===== config.mk =====
export PLATFORM = ihp-sg13g2
export DESIGN_NAME = phase_sequencer_flat
export DESIGN_NICKNAME = d
export VERILOG_FILES = /design/src/rtl/phase_sequencer_if.sv /design/src/rtl/phase_sequencer.sv /design/src/flat_wrapper.sv
export SDC_FILE = /design/constraint.sdc
export NUM_CORES = 1
export LEC_CHECK = 0
export BUFFER_PORTS_ARGS = -buffer_cell sg13g2_buf_4
export CORE_MARGIN = 24
export CORE_UTILIZATION = 45
export CTS_BUF_LIST = sg13g2_buf_8 sg13g2_buf_16
export CTS_CLUSTER_SIZE = 6
export DETAILED_ROUTE_END_ITERATION = 8
export PLACE_DENSITY = 0.71
export SLEW_MARGIN = 20
export SYNTH_ARGS = -nofsm -noshare
export SYNTH_HDL_FRONTEND = slang
export SYNTH_SLANG_ARGS = --single-unit

===== constraint.sdc =====
create_clock -name CLK_n -period 1.84 [get_ports CLK_n]
set_input_delay 0.184 -clock CLK_n [delete_from_list [all_inputs] [get_ports CLK_n]]
set_output_delay 0.184 -clock CLK_n [all_outputs]
set_load 0.05 [all_outputs]

===== src/rtl/phase_sequencer_if.sv =====
// phase_sequencer_if: test-load inputs and timing outputs
// of the master phase sequencer.
interface phase_sequencer_if;
  logic       TEST_LOAD;
  logic [7:0] TEST_S;
  logic [7:0] S;
  logic       PHI_n;
  logic       RAS_n;
  logic       READY;
  logic       CCLK;
  logic       CYC_START;
  logic       SEQ_ERR;

  modport master (
    output TEST_LOAD, TEST_S,
    input  S, PHI_n, RAS_n, READY,
    input  CCLK, CYC_START, SEQ_ERR
  );

  modport slave (
    input  TEST_LOAD, TEST_S,
    output S, PHI_n, RAS_n, READY,
    output CCLK, CYC_START, SEQ_ERR
  );
endinterface


===== src/rtl/phase_sequencer.sv =====
// phase_sequencer: 16-state Johnson sequencer dividing the
// master clock into the 1 us memory/video cycle.
module phase_sequencer (
  input  logic              CLK_n,
  input  logic              RESET,
  phase_sequencer_if.slave  bus
);

  logic [7:0] s_q, s_d;
  logic       err_q, err_d;
  logic       phi_n_q, phi_n_d;
  logic       ras_n_q, ras_n_d;
  logic       cclk_q, cclk_d;
  logic       ready_q, ready_d;
  logic       cyc_q, cyc_d;
  logic [4:0] cur_dec;
  logic [4:0] nxt_dec;
  logic [3:0] n_d;

  // Returns {legal, index} for a sequence code.
  function automatic logic [4:0] decode(input logic [7:0] c);
    logic [4:0] r;
    r = 5'd0;
    case (c)
      8'h00: r = {1'b1, 4'd0};
      8'h01: r = {1'b1, 4'd1};
      8'h03: r = {1'b1, 4'd2};
      8'h07: r = {1'b1, 4'd3};
      8'h0F: r = {1'b1, 4'd4};
      8'h1F: r = {1'b1, 4'd5};
      8'h3F: r = {1'b1, 4'd6};
      8'h7F: r = {1'b1, 4'd7};
      8'hFF: r = {1'b1, 4'd8};
      8'hFE: r = {1'b1, 4'd9};
      8'hFC: r = {1'b1, 4'd10};
      8'hF8: r = {1'b1, 4'd11};
      8'hF0: r = {1'b1, 4'd12};
      8'hE0: r = {1'b1, 4'd13};
      8'hC0: r = {1'b1, 4'd14};
      8'h80: r = {1'b1, 4'd15};
      default: r = 5'd0;
    endcase
    return r;
  endfunction

  // Next code and outputs decoded from that next code,
  // so registered outputs always match the visible S.
  always_comb begin
    s_d     = {s_q[6:0], ~s_q[7]};
    err_d   = err_q;
    cur_dec = decode(s_q);
    if (bus.TEST_LOAD) begin
      s_d = bus.TEST_S;
    end else if (!cur_dec[4]) begin
      s_d   = 8'h00;
      err_d = 1'b1;
    end
    nxt_dec = decode(s_d);
    n_d     = nxt_dec[3:0];
    phi_n_d = 1'b1;
    ras_n_d = 1'b1;
    cclk_d  = 1'b0;
    ready_d = 1'b0;
    cyc_d   = 1'b0;
    if (nxt_dec[4]) begin
      phi_n_d = ~n_d[1];
      ras_n_d = ~(n_d[1] ^ n_d[0]);
      cclk_d  = n_d[3];
      ready_d = (n_d[3:2] == 2'b01);
      cyc_d   = (n_d == 4'd0);
    end
  end

  // Sequence, sticky error and output registers.
  always_ff @(posedge CLK_n) begin
    if (RESET) begin
      s_q     <= 8'h00;
      err_q   <= 1'b0;
      phi_n_q <= 1'b1;
      ras_n_q <= 1'b1;
      cclk_q  <= 1'b0;
      ready_q <= 1'b0;
      cyc_q   <= 1'b0;
    end else begin
      s_q     <= s_d;
      err_q   <= err_d;
      phi_n_q <= phi_n_d;
      ras_n_q <= ras_n_d;
      cclk_q  <= cclk_d;
      ready_q <= ready_d;
      cyc_q   <= cyc_d;
    end
  end

  assign bus.S         = s_q;
  assign bus.SEQ_ERR   = err_q;
  assign bus.PHI_n     = phi_n_q;
  assign bus.RAS_n     = ras_n_q;
  assign bus.CCLK      = cclk_q;
  assign bus.READY     = ready_q;
  assign bus.CYC_START = cyc_q;

endmodule


===== src/flat_wrapper.sv =====
// flat-port wrapper written by rule: the top's interface ports become plain ports
module phase_sequencer_flat 
  (CLK_n, RESET, bus_TEST_LOAD, bus_TEST_S, bus_S, bus_PHI_n, bus_RAS_n, bus_READY, bus_CCLK, bus_CYC_START, bus_SEQ_ERR);
  phase_sequencer_if bus_i ();
  input  logic CLK_n;
  input  logic RESET;
  input wire logic [$bits(bus_i.TEST_LOAD)-1:0] bus_TEST_LOAD;
  input wire logic [$bits(bus_i.TEST_S)-1:0] bus_TEST_S;
  output wire logic [$bits(bus_i.S)-1:0] bus_S;
  output wire logic [$bits(bus_i.PHI_n)-1:0] bus_PHI_n;
  output wire logic [$bits(bus_i.RAS_n)-1:0] bus_RAS_n;
  output wire logic [$bits(bus_i.READY)-1:0] bus_READY;
  output wire logic [$bits(bus_i.CCLK)-1:0] bus_CCLK;
  output wire logic [$bits(bus_i.CYC_START)-1:0] bus_CYC_START;
  output wire logic [$bits(bus_i.SEQ_ERR)-1:0] bus_SEQ_ERR;
  assign bus_i.TEST_LOAD = bus_TEST_LOAD;
  assign bus_i.TEST_S = bus_TEST_S;
  assign bus_S = bus_i.S;
  assign bus_PHI_n = bus_i.PHI_n;
  assign bus_RAS_n = bus_i.RAS_n;
  assign bus_READY = bus_i.READY;
  assign bus_CCLK = bus_i.CCLK;
  assign bus_CYC_START = bus_i.CYC_START;
  assign bus_SEQ_ERR = bus_i.SEQ_ERR;
  phase_sequencer u_core (.CLK_n(CLK_n), .RESET(RESET), .bus(bus_i));
endmodule

After elaboration in Yosys (flattened, before gate mapping) --
Cells that the tools add are included.
Cells by class: reduce and logical (&&, ||, !) cells 5, bitwise operators 7, multiplexer cells 4, eq/ne operators 31
Operator list (count):
- one-hot mux 5 bit (16 select lines) | 2
- equality test 8 bit, second input constant | 16
- equality test 8 x 1 -> 1 bit, second input constant | 2
- equality test 8 x 2 -> 1 bit, second input constant | 2
- equality test 8 x 3 -> 1 bit, second input constant | 2
- equality test 8 x 4 -> 1 bit, second input constant | 2
- equality test 8 x 5 -> 1 bit, second input constant | 2
- equality test 8 x 6 -> 1 bit, second input constant | 2
- equality test 8 x 7 -> 1 bit, second input constant | 2
- logical NOT 8 bit | 2
- two-way mux 8 bit | 2
- NOT 1 bit | 6
- logical NOT 4 bit | 1
- equality test 2 x 1 -> 1 bit, second input constant | 1
- AND reduction 2 bit | 1
- OR reduction 2 bit | 1
- bitwise XOR 1 bit | 1
Word-level totals: output and inout port bits 14, register bits after elaboration 14, input port bits 11, word-level logic and storage cells 54

Longest topological paths before layout --
Gate-level depths: netlist (run 1).
word-level depth 8, depth in mapped cells 11, depth with buffers taken out 9

Least setup slack after synthesis (run 1) --
No wires, ideal clock.
path type register to register, from register u_core.s_q[2], in the netlist u_core.bus.S[2], to register u_core.ras_n_q, in the netlist u_core.bus.RAS_n, data arrival time 1589 ps, required time 1719 ps, clock period less this slack 1711 ps, slack 129 ps, cell stages (with the launch flop) 10, path buffers 1, library setup time 121 ps, cells stage by stage dfrbpq_1 nand4_1 a221oi_1 buf_4 o21ai_1 a221oi_1 a21o_1 a22oi_1 a21o_1 nand2b_1
Between the ends: cells in the longest elaborated chain, start to end 8, elaborated cells on any way between the ends 40, those cells by class eq/ne (30); mux (4); bitwise (3); reduce/logical (3)
RTL lines:
- start, declared | RTL line phase_sequencer.sv:9 | logic [7:0] s_q, s_d;
- start signal, assigned | RTL line phase_sequencer.sv:77 | s_q <= 8'h00;
- start signal, assigned | RTL line phase_sequencer.sv:85 | s_q <= s_d;
- equality test 8 bit, or another cell as far along | RTL line phase_sequencer.sv:24 | case (c)
- one-hot mux 5 bit (16 select lines) | RTL line phase_sequencer.sv:24
- two-way mux 8 bit * | RTL line phase_sequencer.sv:54 | end else if (!cur_dec[4]) begin
- two-way mux 8 bit * | RTL line phase_sequencer.sv:52 | if (bus.TEST_LOAD) begin
- equality test 8 bit, or another cell as far along | RTL line phase_sequencer.sv:24
- one-hot mux 5 bit (16 select lines) * | RTL line phase_sequencer.sv:24
- bitwise XOR 1 bit / NOT 1 bit (equally long branches)
- NOT 1 bit / OR reduction 2 bit (equally long branches)
- end signal, assigned | RTL line phase_sequencer.sv:88 | ras_n_q <= ras_n_d;
- end, declared | RTL line phase_sequencer.sv:12 | logic ras_n_q, ras_n_d;
Mark *: on every way between the ends. The rest lies on a longest branch, timed or not. A chain may end at the register's enable or synchronous reset.

Worst setup path in the final report (run 1) --
from register u_core.s_q[1], in the netlist u_core.bus.S[1], to register u_core.phi_n_q, in the netlist u_core.bus.PHI_n
Between the ends: cells in the longest elaborated chain, start to end 8, elaborated cells on any way between the ends 39, those cells by class eq/ne (30); mux (4); bitwise (2); reduce/logical (3)
RTL lines:
- equality test 8 bit, or another cell as far along | RTL line phase_sequencer.sv:24
- one-hot mux 5 bit (16 select lines) | RTL line phase_sequencer.sv:24
- two-way mux 8 bit * | RTL line phase_sequencer.sv:54
- two-way mux 8 bit * | RTL line phase_sequencer.sv:52
- equality test 8 bit, or another cell as far along | RTL line phase_sequencer.sv:24
- one-hot mux 5 bit (16 select lines) * | RTL line phase_sequencer.sv:24
- NOT 1 bit (no line)
- OR reduction 2 bit (no line)
- end signal, assigned | RTL line phase_sequencer.sv:87 | phi_n_q <= phi_n_d;
- end, declared | RTL line phase_sequencer.sv:11 | logic phi_n_q, phi_n_d;
Marks and branches as above.

==> results.sh, run 1 <==
export IMPL_outcome="completed"
export IMPL_crit_path_start_kind="flip-flop"
export IMPL_maxCapViolations=0
export IMPL_grt_overflow=0
export IMPL_grt_max_degree=9
export IMPL_p_int_mw=0.6079
export IMPL_insertedDiodeCount=0
export IMPL_arrival_ps=1720
export IMPL_track_usage_pct=4.997
export IMPL_cts_max_level=1
export IMPL_num_fill_cells=245
export IMPL_drtPass1Iterations=4
export IMPL_finalSetupViolCount=0
export IMPL_synth_area_um2=2009
export IMPL_postSynthCellCount=152
export IMPL_p_per_area_nw_per_um2=307.2
export IMPL_globalplace_congestion=0.4800
export IMPL_initial_core_util_pct=46.85
export IMPL_die_h_um=114.8
export IMPL_synth_top_area_share_pct=34.15
export IMPL_num_rows=17
export IMPL_avgSynthCellArea_um2=13.21
export IMPL_ys_seq_elements=14
export IMPL_clkPwrFrac_pct=24.6
export IMPL_ant_nets=0
export IMPL_ios=25
export IMPL_finalMaxSlewViolations=0
export IMPL_combPwrFrac_pct=20.2
export IMPL_total_power_mw=0.7831
export IMPL_ys_types=30
export IMPL_ys_top_cells_by_area="dfrbpq_1 (34%), a21oi_1 (6.8%), nor2_1 (5.8%)"
export IMPL_tapCellCount=0
export IMPL_slew_headroom_pct=86.34
export IMPL_grt_pass1_vias=1219
export IMPL_cts_root_buf="buf_8"
export IMPL_worstMarginPinSlew_ps=342.4
export IMPL_cts_buffers=3
export IMPL_grt_first_pass_wirelength_mm=7.207
export IMPL_rsz0062_at_grt="false"
export IMPL_final_nets=210
export IMPL_cts_clk_slew_worst_paths_ps=30
export IMPL_multi_input_area_um2=1230
export IMPL_crit_required_ps=1850
export IMPL_cp_max_fo=8
export IMPL_place_hpwl_mm=3.700
export IMPL_fin_cells=197
export IMPL_tns_ps=0
export IMPL_clock_fmax_mhz=584.8
export IMPL_clock_sinks=14
export IMPL_synth_seq_area_share_pct=34.15
export IMPL_drtIter0Drc=111
export IMPL_netSwitchingPower_mw=0.1751
export IMPL_drv_fanout=0
export IMPL_portBuffers=24
export IMPL_design_area_um2=2549
export IMPL_antenna_found_initial=0
export IMPL_cts_buffer_depth=2
export IMPL_placedInstanceArea_um2=2451
export IMPL_final_cell_mix="buf_4 (24), nor2_1 (16), nand2_1 (15), a21oi_1 (15)"
export IMPL_post_route_period_util_pct=92.93
export IMPL_final_common_cell="buf_4"
export IMPL_drive_gt1_share_pct=17.77
export IMPL_areaGrowthSynthToFinish_pct=26.92
export IMPL_hold_path_class="primary input to flip-flop"
export IMPL_synth_largest_area_cell="dfrbpq_1"
export IMPL_routed_wl_mm=4.412
export IMPL_vias=1205
export IMPL_ir_worst_vdd_uv=6126
export IMPL_pwr_share_seq_pct=55.2
export IMPL_worstSetupPathType="flip-flop to flip-flop"
export IMPL_hold_viol=0
export IMPL_drcViolationCount=0
export IMPL_cts_hold_buf=0
export IMPL_p_sw_share_pct=22.36
export IMPL_core_um2=4287
export IMPL_die_area_um2=13180
export IMPL_p_leak_nw=121.5
export IMPL_vias_per_cell=6.117
export IMPL_wl_per_cell_um=22.40
export IMPL_ff_latch_area_um2=685.8
export IMPL_end_kind="flip-flop"
export IMPL_skew_ps=3.805
export IMPL_cts_tree="done"
export IMPL_die_w_um=114.8
export IMPL_clk_latency_ps=130
export IMPL_yosysWarnings=1
export IMPL_rrSetupSlack_ps=130
export IMPL_dp_cells=192
export IMPL_min_period_ps=1710
[power by group through the flow]
stage	registers [mW]	logic, mW	clock network [mW]
finish	0.432	0.159	0.193
global route	0.434	0.173	0.209
CTS	0.432	0.156	0.196
detailed placement	0.436	0.154	0
global placement	0.435	0.153	0
floorplan	0.457	0.0840	0
[flip-flops by register name (all words and copies together), names as in the netlist]
register / flops
u_core.bus.CCLK: 1
u_core.bus.CYC_START: 1
u_core.bus.PHI_n: 1
u_core.bus.RAS_n: 1
u_core.bus.READY: 1
u_core.bus.S: 8
u_core.bus.SEQ_ERR: 1
[worst max-delay path, stage by stage, from the launching register on]
cell	delay [ps]
dfrbpq_1	240
and2_1	120
o21ai_1	100
a221oi_1	210
buf_1	140
o21ai_1	90
a221oi_1	220
a21o_1	160
a22oi_1	90
a21o_1	140
nand2b_1	80
[cells in the mapped netlist]
cell,instances
nor2_1,16
a21oi_1,15
nand2_1,15
dfrbpq_1,14
o21ai_1,11
a21o_1,9
nand2b_1,9
and2_1,7
inv_1,7
nand4_1,6
or2_1,5
a221oi_1,4
a22oi_1,4
nand3_1,4
nor2b_1,4
nor4_1,4
buf_4,3
buf_1,2
nor3_1,2
a21oi_2,1
and3_1,1
mux2_2,1
nand3b_1,1
nor4_2,1
or2_2,1
or3_2,1
or4_1,1
or4_2,1
tiehi,1
xnor2_1,1
[worst paths after layout]
| check | from | to | depth (start not counted) |
|---|---|---|---|
| setup reg to reg | u_core.bus.S[1]$_SDFF_PP0_ | u_core.bus.PHI_n$_SDFF_PP1_ | 10 |
| hold / removal | RESET | u_core.bus.S[3]$_SDFF_PP0_ | 2 |
| hold reg to reg | u_core.bus.SEQ_ERR$_SDFFE_PP0P_ | u_core.bus.SEQ_ERR$_SDFFE_PP0P_ | 2 |
| setup / recovery | u_core.bus.S[1]$_SDFF_PP0_ | u_core.bus.PHI_n$_SDFF_PP1_ | 10 |
[cell type report]
cell class,instances,area share (%)
clock buffer,3,2.776
inverter,7,1.495
multi-input combinational,125,48.26
sequential,14,26.90
tie,14,3.986
timing repair buffer,34,16.58
[metrics by stage]
stage / setup slack, ps / hold slack (ps) / util [%]
2_1_floorplan: 129.3 / 236.7 / -
3_3_place_gp: 177.3 / 279.4 / 57.17
3_5_place_dp: 111.2 / 289.2 / 57.17
4_1_cts: 84.59 / 203.9 / 58.82
5_1_grt: 3.390 / 205.3 / 59.46
6_report: 130.0 / 203.5 / 59.46
[layer usage]
metal   routed length (um)  up-vias  GRT usage (%)
Metal2                2209      537          12.66
Metal4                 195        0              0
Metal1                   -      626              -
Metal5                   0        -              0
Metal3                2007       42          7.909
[kinds of logic after synthesis]
kind of cell | Yosys count | share of synthesized area (%)
xor gates and xnor gates | 1 | 0.7227
AOI/OAI and AO/OA | 44 | 23.21
muxes | 1 | 0.9938
and+or+nand+nor | 79 | 35.78
buffers and inverters | 12 | 4.788
DFF | 14 | 34.15
other | 1 | 0.3614
[repair_timing]
item	4_1_cts	5_1_grt
setup endpoints to repair	0	3
hold endpoints to repair	0	0
setup buffers	0	2
gates resized for setup	0	2
(Power assumes the default switching activity.)
==> run 2: changes to the inputs <==
--- a/config.mk
+++ b/config.mk
@@ -5,13 +5,13 @@
 export SDC_FILE = /design/constraint.sdc
 export NUM_CORES = 1
 export LEC_CHECK = 0
-export BUFFER_PORTS_ARGS = -buffer_cell sg13g2_buf_4
 export CORE_MARGIN = 24
 export CORE_UTILIZATION = 45
 export CTS_BUF_LIST = sg13g2_buf_8 sg13g2_buf_16
 export CTS_CLUSTER_SIZE = 6
 export DETAILED_ROUTE_END_ITERATION = 8
-export PLACE_DENSITY = 0.71
+export DONT_BUFFER_PORTS = 1
+export PLACE_DENSITY = 0.65
 export SLEW_MARGIN = 20
 export SYNTH_ARGS = -nofsm -noshare
 export SYNTH_HDL_FRONTEND = slang
==> run 2 against run 1 <==
  * Register-to-register slack hardly changed
  * Cell count is 10% lower
  * Clock power hardly changed
  * Worst setup slack better by 2.2 ps
  * Wire length is 6.6% higher
  * Core utilization is 7.4 points lower
  * Highest routed layer unchanged
  * Largest cell class unchanged
  * Combinational power is 26% lower
  * Critical path type unchanged
==> results.sh, run 2 (synthesized netlist as in run 1, its figures left out) <==
export IMPL_outcome="completed"
export IMPL_pre_cts_slack_ps=142.9
export IMPL_wl_metal4_um=270
export IMPL_num_rows=17
export IMPL_cts_clk_slew_worst_paths_ps=30
export IMPL_worstMarginPinSlew_ps=384.0
export IMPL_crit_required_ps=1850
export IMPL_cts_max_level=1
export IMPL_worst_slack_ps=132.2
export IMPL_initial_core_util_pct=46.85
export IMPL_critPathLaunch="u_core.bus.S[1]$_SDFF_PP0_"
export IMPL_end_kind="flip-flop"
export IMPL_ff_latch_area_um2=685.8
export IMPL_place_hpwl_mm=3.708
export IMPL_die_w_um=114.8
export IMPL_clock_fmax_mhz=585.5
export IMPL_hold_path_class="primary input to flip-flop"
export IMPL_worstSetupPathType="flip-flop to flip-flop"
export IMPL_ant_nets=0
export IMPL_die_area_um2=13180
export IMPL_cts_tree="done"
export IMPL_antenna_found_initial=0
export IMPL_ir_worst_vdd_uv=3229
export IMPL_portBuffers=0
export IMPL_wirelength_metal2_mm=2.242
export IMPL_p_per_area_nw_per_um2=338.6
export IMPL_hold_viol=0
export IMPL_final_core_util_pct=52.01
export IMPL_vias=1177
export IMPL_cts_hold_buf=0
export IMPL_core_um2=4287
export IMPL_grt_max_degree=27
export IMPL_wl_per_cell_um=26.56
export IMPL_wl_metal3_mm=2.188
export IMPL_arrival_ps=1720
export IMPL_drtIter0Drc=219
export IMPL_final_common_cell="nor2_1"
export IMPL_skew_ps=2.249
export IMPL_finalMaxSlewViolations=0
export IMPL_drtPass1Iterations=4
export IMPL_drcViolationCount=0
export IMPL_drive_gt1_share_pct=6.215
export IMPL_tapCellCount=0
export IMPL_die_h_um=114.8
export IMPL_hold_ws_ps=104.8
export IMPL_timing_rr_start="u_core.bus.S[1]$_SDFF_PP0_"
export IMPL_num_fill_cells=260
export IMPL_insertedDiodeCount=0
export IMPL_finalSetupViolCount=0
export IMPL_final_cell_mix="nor2_1 (16), nand2_1 (15), a21oi_1 (15)"
export IMPL_total_power_mw=0.7551
export IMPL_grt_first_pass_wirelength_mm=7.394
export IMPL_cts_root_buf="buf_8"
export IMPL_crit_path_start_kind="flip-flop"
export IMPL_largest_register_ff_count=8
export IMPL_cts_buffer_depth=2
export IMPL_dp_cells=172
export IMPL_clk_latency_ps=130
export IMPL_min_period_ps=1708
export IMPL_vias_per_cell=6.650
export IMPL_p_leak_nw=135.3
export IMPL_areaGrowthSynthToFinish_pct=11.02
export IMPL_routed_wl_mm=4.701
export IMPL_grt_overflow=0
export IMPL_hp_start="RESET"
export IMPL_track_usage_pct=5.230
export IMPL_final_nets=190
export IMPL_fin_cells=177
export IMPL_multi_input_area_um2=1230
export IMPL_slew_headroom_pct=84.68
export IMPL_maxCapViolations=0
export IMPL_cp_max_fo=8
export IMPL_clock_sinks=14
export IMPL_drv_fanout=0
export IMPL_globalplace_congestion=0.4779
export IMPL_cts_buffers=3
export IMPL_ios=25
export IMPL_grt_pass1_vias=1142
export IMPL_post_route_period_util_pct=92.82
[run 2: final cells by class]
| class | count | area share (%) |
|---|---|---|
| clock buffer | 3 | 3.173 |
| inverter | 7 | 1.709 |
| multi-input combinational | 125 | 55.17 |
| sequential | 14 | 30.76 |
| tie | 14 | 4.557 |
| timing repair buffer | 14 | 4.638 |
[run 2: metrics by stage]
step / TNS [ps] / instance area [um2]
floorplan: 0 / 2103
global placement: 0 / 2132
detailed placement: 0 / 2132
CTS: 0 / 2203
global route: -10.86 / 2230
finish: 0 / 2230
[run 2: repair_timing]
action / in CTS / in global routing
gates resized for setup: 0 / 2
endpoints found under the setup margin: 0 / 3
setup buffers: 0 / 2
[run 2: layer usage]
metal	vias up	part of all wire, %	GRT usage (%)
Metal5	-	0	0
Metal3	43	47	8.275
Metal4	0	5.7	0.3724
Metal2	545	48	12.89
Metal1	589	-	-
[run 2: worst paths after layout]
path	to	slack [ps]	cells past startpoint
setup / recovery	u_core.bus.RAS_n$_SDFF_PP1_	130	10
hold / removal	u_core.bus.S[3]$_SDFF_PP0_	100	1
setup reg to reg	u_core.bus.RAS_n$_SDFF_PP1_	130	10
hold reg to reg	u_core.bus.SEQ_ERR$_SDFFE_PP0P_	440	2
[run 2: critical path, stage by stage (launching register included)]
cell and delay (ps):
dfrbpq_1 250, nand4_1 190, buf_1 150, nor4_2 130
a21oi_1 100, a21o_1 180, nor4_2 200, or2_1 130
a22oi_1 100, xnor2_1 100, nand2b_1 60
[run 2: report_power, final]
group | internal [mW] | switching [mW] | total, mW
Combinational | 0.0436 | 0.0729 | 0.117
Sequential | 0.423 | 0.0194 | 0.442
Clock | 0.121 | 0.0756 | 0.196
Total | 0.587 | 0.168 | 0.755
==> run 3: changes to the inputs <==
--- a/config.mk
+++ b/config.mk
@@ -5,13 +5,13 @@
 export SDC_FILE = /design/constraint.sdc
 export NUM_CORES = 1
 export LEC_CHECK = 0
-export CORE_MARGIN = 24
-export CORE_UTILIZATION = 45
+export CORE_AREA = 24 24 87 90
 export CTS_BUF_LIST = sg13g2_buf_8 sg13g2_buf_16
 export CTS_CLUSTER_SIZE = 6
 export DETAILED_ROUTE_END_ITERATION = 8
+export DIE_AREA = 0 0 111 114
 export DONT_BUFFER_PORTS = 1
-export PLACE_DENSITY = 0.65
+export PLACE_DENSITY = 0.75
 export SLEW_MARGIN = 20
 export SYNTH_ARGS = -nofsm -noshare
 export SYNTH_HDL_FRONTEND = slang
==> constraint.sdc (replaced) <==
create_clock -name CLK_n -period 1.43 [get_ports CLK_n]
set_input_delay 0.143 -clock CLK_n [delete_from_list [all_inputs] [get_ports CLK_n]]
set_output_delay 0.143 -clock CLK_n [all_outputs]
set_load 0.05 [all_outputs]
==> run 3 against run 2 <==
  * The flow now finishes with violations (negative setup slack)
  * Core utilization is 18 points higher
  * Largest cell class unchanged
  * Combinational power is 71% higher
  * Hold slack worse by 44 ps
  * First-iteration DRC count is 15% lower
  * Highest routed layer unchanged
  * Clock-buffer cell count stayed put
  * Critical path depth is 3 higher
  * Sequential share of layout area is 4.5 points lower
==> results.sh, run 3 (synthesized netlist as in run 1, its figures left out) <==
export IMPL_outcome="complete, but fails checks"
export IMPL_core_um2=3803
export IMPL_clock_fmax_mhz=618.8
export IMPL_track_usage_pct=5.801
export IMPL_tapCellCount=0
export IMPL_cts_max_level=1
export IMPL_holdPathEnd="u_core.bus.CCLK$_SDFF_PP0_"
export IMPL_final_common_cell="buf_1"
export IMPL_post_route_period_util_pct=113.0
export IMPL_violations="negative setup slack"
export IMPL_largest_register_ff_count=8
export IMPL_areaGrowthSynthToFinish_pct=32.25
export IMPL_finalMaxSlewViolations=0
export IMPL_end_kind="flip-flop"
export IMPL_combPwrFrac_pct=19.4
export IMPL_pwr_share_seq_pct=55.2
export IMPL_arrival_ps=1630
export IMPL_drive_gt1_share_pct=15.42
export IMPL_drcViolationCount=0
export IMPL_cts_clk_slew_worst_paths_ps=30
export IMPL_design_area_um2=2656
export IMPL_rsz0062_at_grt="true"
export IMPL_worstSetupPathType="flip-flop to flip-flop"
export IMPL_die_w_um=111
export IMPL_cts_tree="done"
export IMPL_hp_start="RESET"
export IMPL_routed_wl_mm=5.225
export IMPL_crit_path_start_kind="flip-flop"
export IMPL_cp_max_fo=5
export IMPL_drv_fanout=0
export IMPL_min_period_ps=1616
export IMPL_die_h_um=114
export IMPL_drtPass1Iterations=4
export IMPL_grt_overflow=0
export IMPL_slew_headroom_pct=88.73
export IMPL_netSwitchingPower_mw=0.2368
export IMPL_cts_hold_buf=0
export IMPL_vias_per_cell=6.163
export IMPL_drtIter0Drc=187
export IMPL_reg2reg_to="u_core.bus.RAS_n$_SDFF_PP1_"
export IMPL_insertedDiodeCount=0
export IMPL_dp_cells=217
export IMPL_whs_path_depth=1
export IMPL_grt_max_degree=27
export IMPL_maxCapViolations=0
export IMPL_hold_path_class="primary input to flip-flop"
export IMPL_vias=1399
export IMPL_tns_ps=-557.2
export IMPL_rrSetupSlack_ps=-190
export IMPL_portBuffers=0
export IMPL_final_core_util_pct=69.85
export IMPL_wl_per_cell_um=23.02
export IMPL_ios=25
export IMPL_place_hpwl_mm=4.048
export IMPL_ant_nets=0
export IMPL_final_nets=239
export IMPL_clk_latency_ps=130
export IMPL_p_leak_nw=82.92
export IMPL_placedInstanceArea_um2=2478
export IMPL_p_per_area_nw_per_um2=387.0
export IMPL_p_sw_share_pct=23.04
export IMPL_rr_worst_depth=13
export IMPL_worst_slack_ps=-186.1
export IMPL_critPathLaunch="u_core.bus.S[1]$_SDFF_PP0_"
export IMPL_crit_required_ps=1440
export IMPL_antenna_found_initial=0
export IMPL_clkPwrFrac_pct=25.3
export IMPL_fin_cells=227
export IMPL_hold_viol=0
export IMPL_cts_buffer_depth=2
export IMPL_initial_core_util_pct=52.81
export IMPL_cts_buffers=3
export IMPL_finalSetupViolCount=4
export IMPL_globalplace_congestion=0.5109
export IMPL_grt_pass1_vias=1298
export IMPL_worstMarginPinSlew_ps=282.7
export IMPL_die_area_um2=12650
export IMPL_cts_root_buf="buf_8"
export IMPL_ir_worst_vdd_uv=2947
export IMPL_clock_sinks=14
export IMPL_num_rows=16
export IMPL_grt_first_pass_wirelength_mm=8.092
export IMPL_final_cell_mix="buf_1 (52), nand2_1 (15), nor2_1 (15)"
export IMPL_timing_rr_start="u_core.bus.S[1]$_SDFF_PP0_"
export IMPL_skew_ps=3.449
export IMPL_p_int_mw=0.7911
-- run 3: power by group through the flow --
stage                     clock network, mW  registers [mW]  logic [mW]
after floorplan                           0           0.592       0.108
after global placement                    0           0.573       0.177
after detailed placement                  0           0.573       0.183
after CTS                             0.268           0.568       0.188
after global routing                  0.288           0.570       0.218
final                                 0.261           0.568       0.200
-- run 3: worst max-delay path by stage --
stage                                                  to  cells after the start
final                         u_core.bus.RAS_n$_SDFF_PP1_                     13
after global routing          u_core.bus.RAS_n$_SDFF_PP1_                     13
after CTS                     u_core.bus.RAS_n$_SDFF_PP1_                      9
after detailed placement  u_core.bus.CYC_START$_SDFF_PP0_                     10
after global placement    u_core.bus.CYC_START$_SDFF_PP0_                     10
after floorplan               u_core.bus.RAS_n$_SDFF_PP1_                      9
-- run 3: worst max-delay path: stages (launching register included) --
cell and delay (ps):
dfrbpq_2 200, buf_2 80, or4_2 240, buf_2 90, a21oi_2 110, a221oi_1 100, buf_2 110, buf_1 80
nand2_1 50, or2_1 90, nand4_1 90, buf_2 110, xnor2_1 80, nand2b_1 60
-- run 3: cell type report --
| class | count | area, um2 |
|---|---|---|
| Clock buffer | 3 | 70.76 |
| Tie cell | 14 | 101.6 |
| Multi-Input combinational cell | 125 | 1265 |
| Timing Repair Buffer | 63 | 477.2 |
| Sequential cell | 14 | 698.5 |
| Inverter | 7 | 38.10 |
| Fill cell | 210 | 1147 |
| Clock inverter | 1 | 5.443 |
-- run 3: repair_timing --
item                                    4_1_cts  5_1_grt
endpoints found under the setup margin        4        5
endpoints found under the hold margin         0        0
pin swaps                                     9        9
setup buffers                                 4        3
gates resized for setup                       2       11
-- run 3: metrics by stage --
step / power, mW / hold WS, ps / setup slack, ps
2_1_floorplan: 0.6999 / 195.7 / -149.8
3_3_place_gp: 0.7502 / 206.1 / -107.1
3_5_place_dp: 0.7559 / 207.7 / -181.1
4_1_cts: 1.024 / 62.77 / -124.3
5_1_grt: 1.075 / 61.05 / -268.3
6_report: 1.028 / 61.26 / -186.1
-- run 3: routing by layer --
layer	up-vias	wire length [um]	track usage [%]
Metal5	-	0	0
Metal4	0	430	0.1157
Metal2	627	2547	15.46
Metal3	85	2247	8.582
Metal1	687	-	-
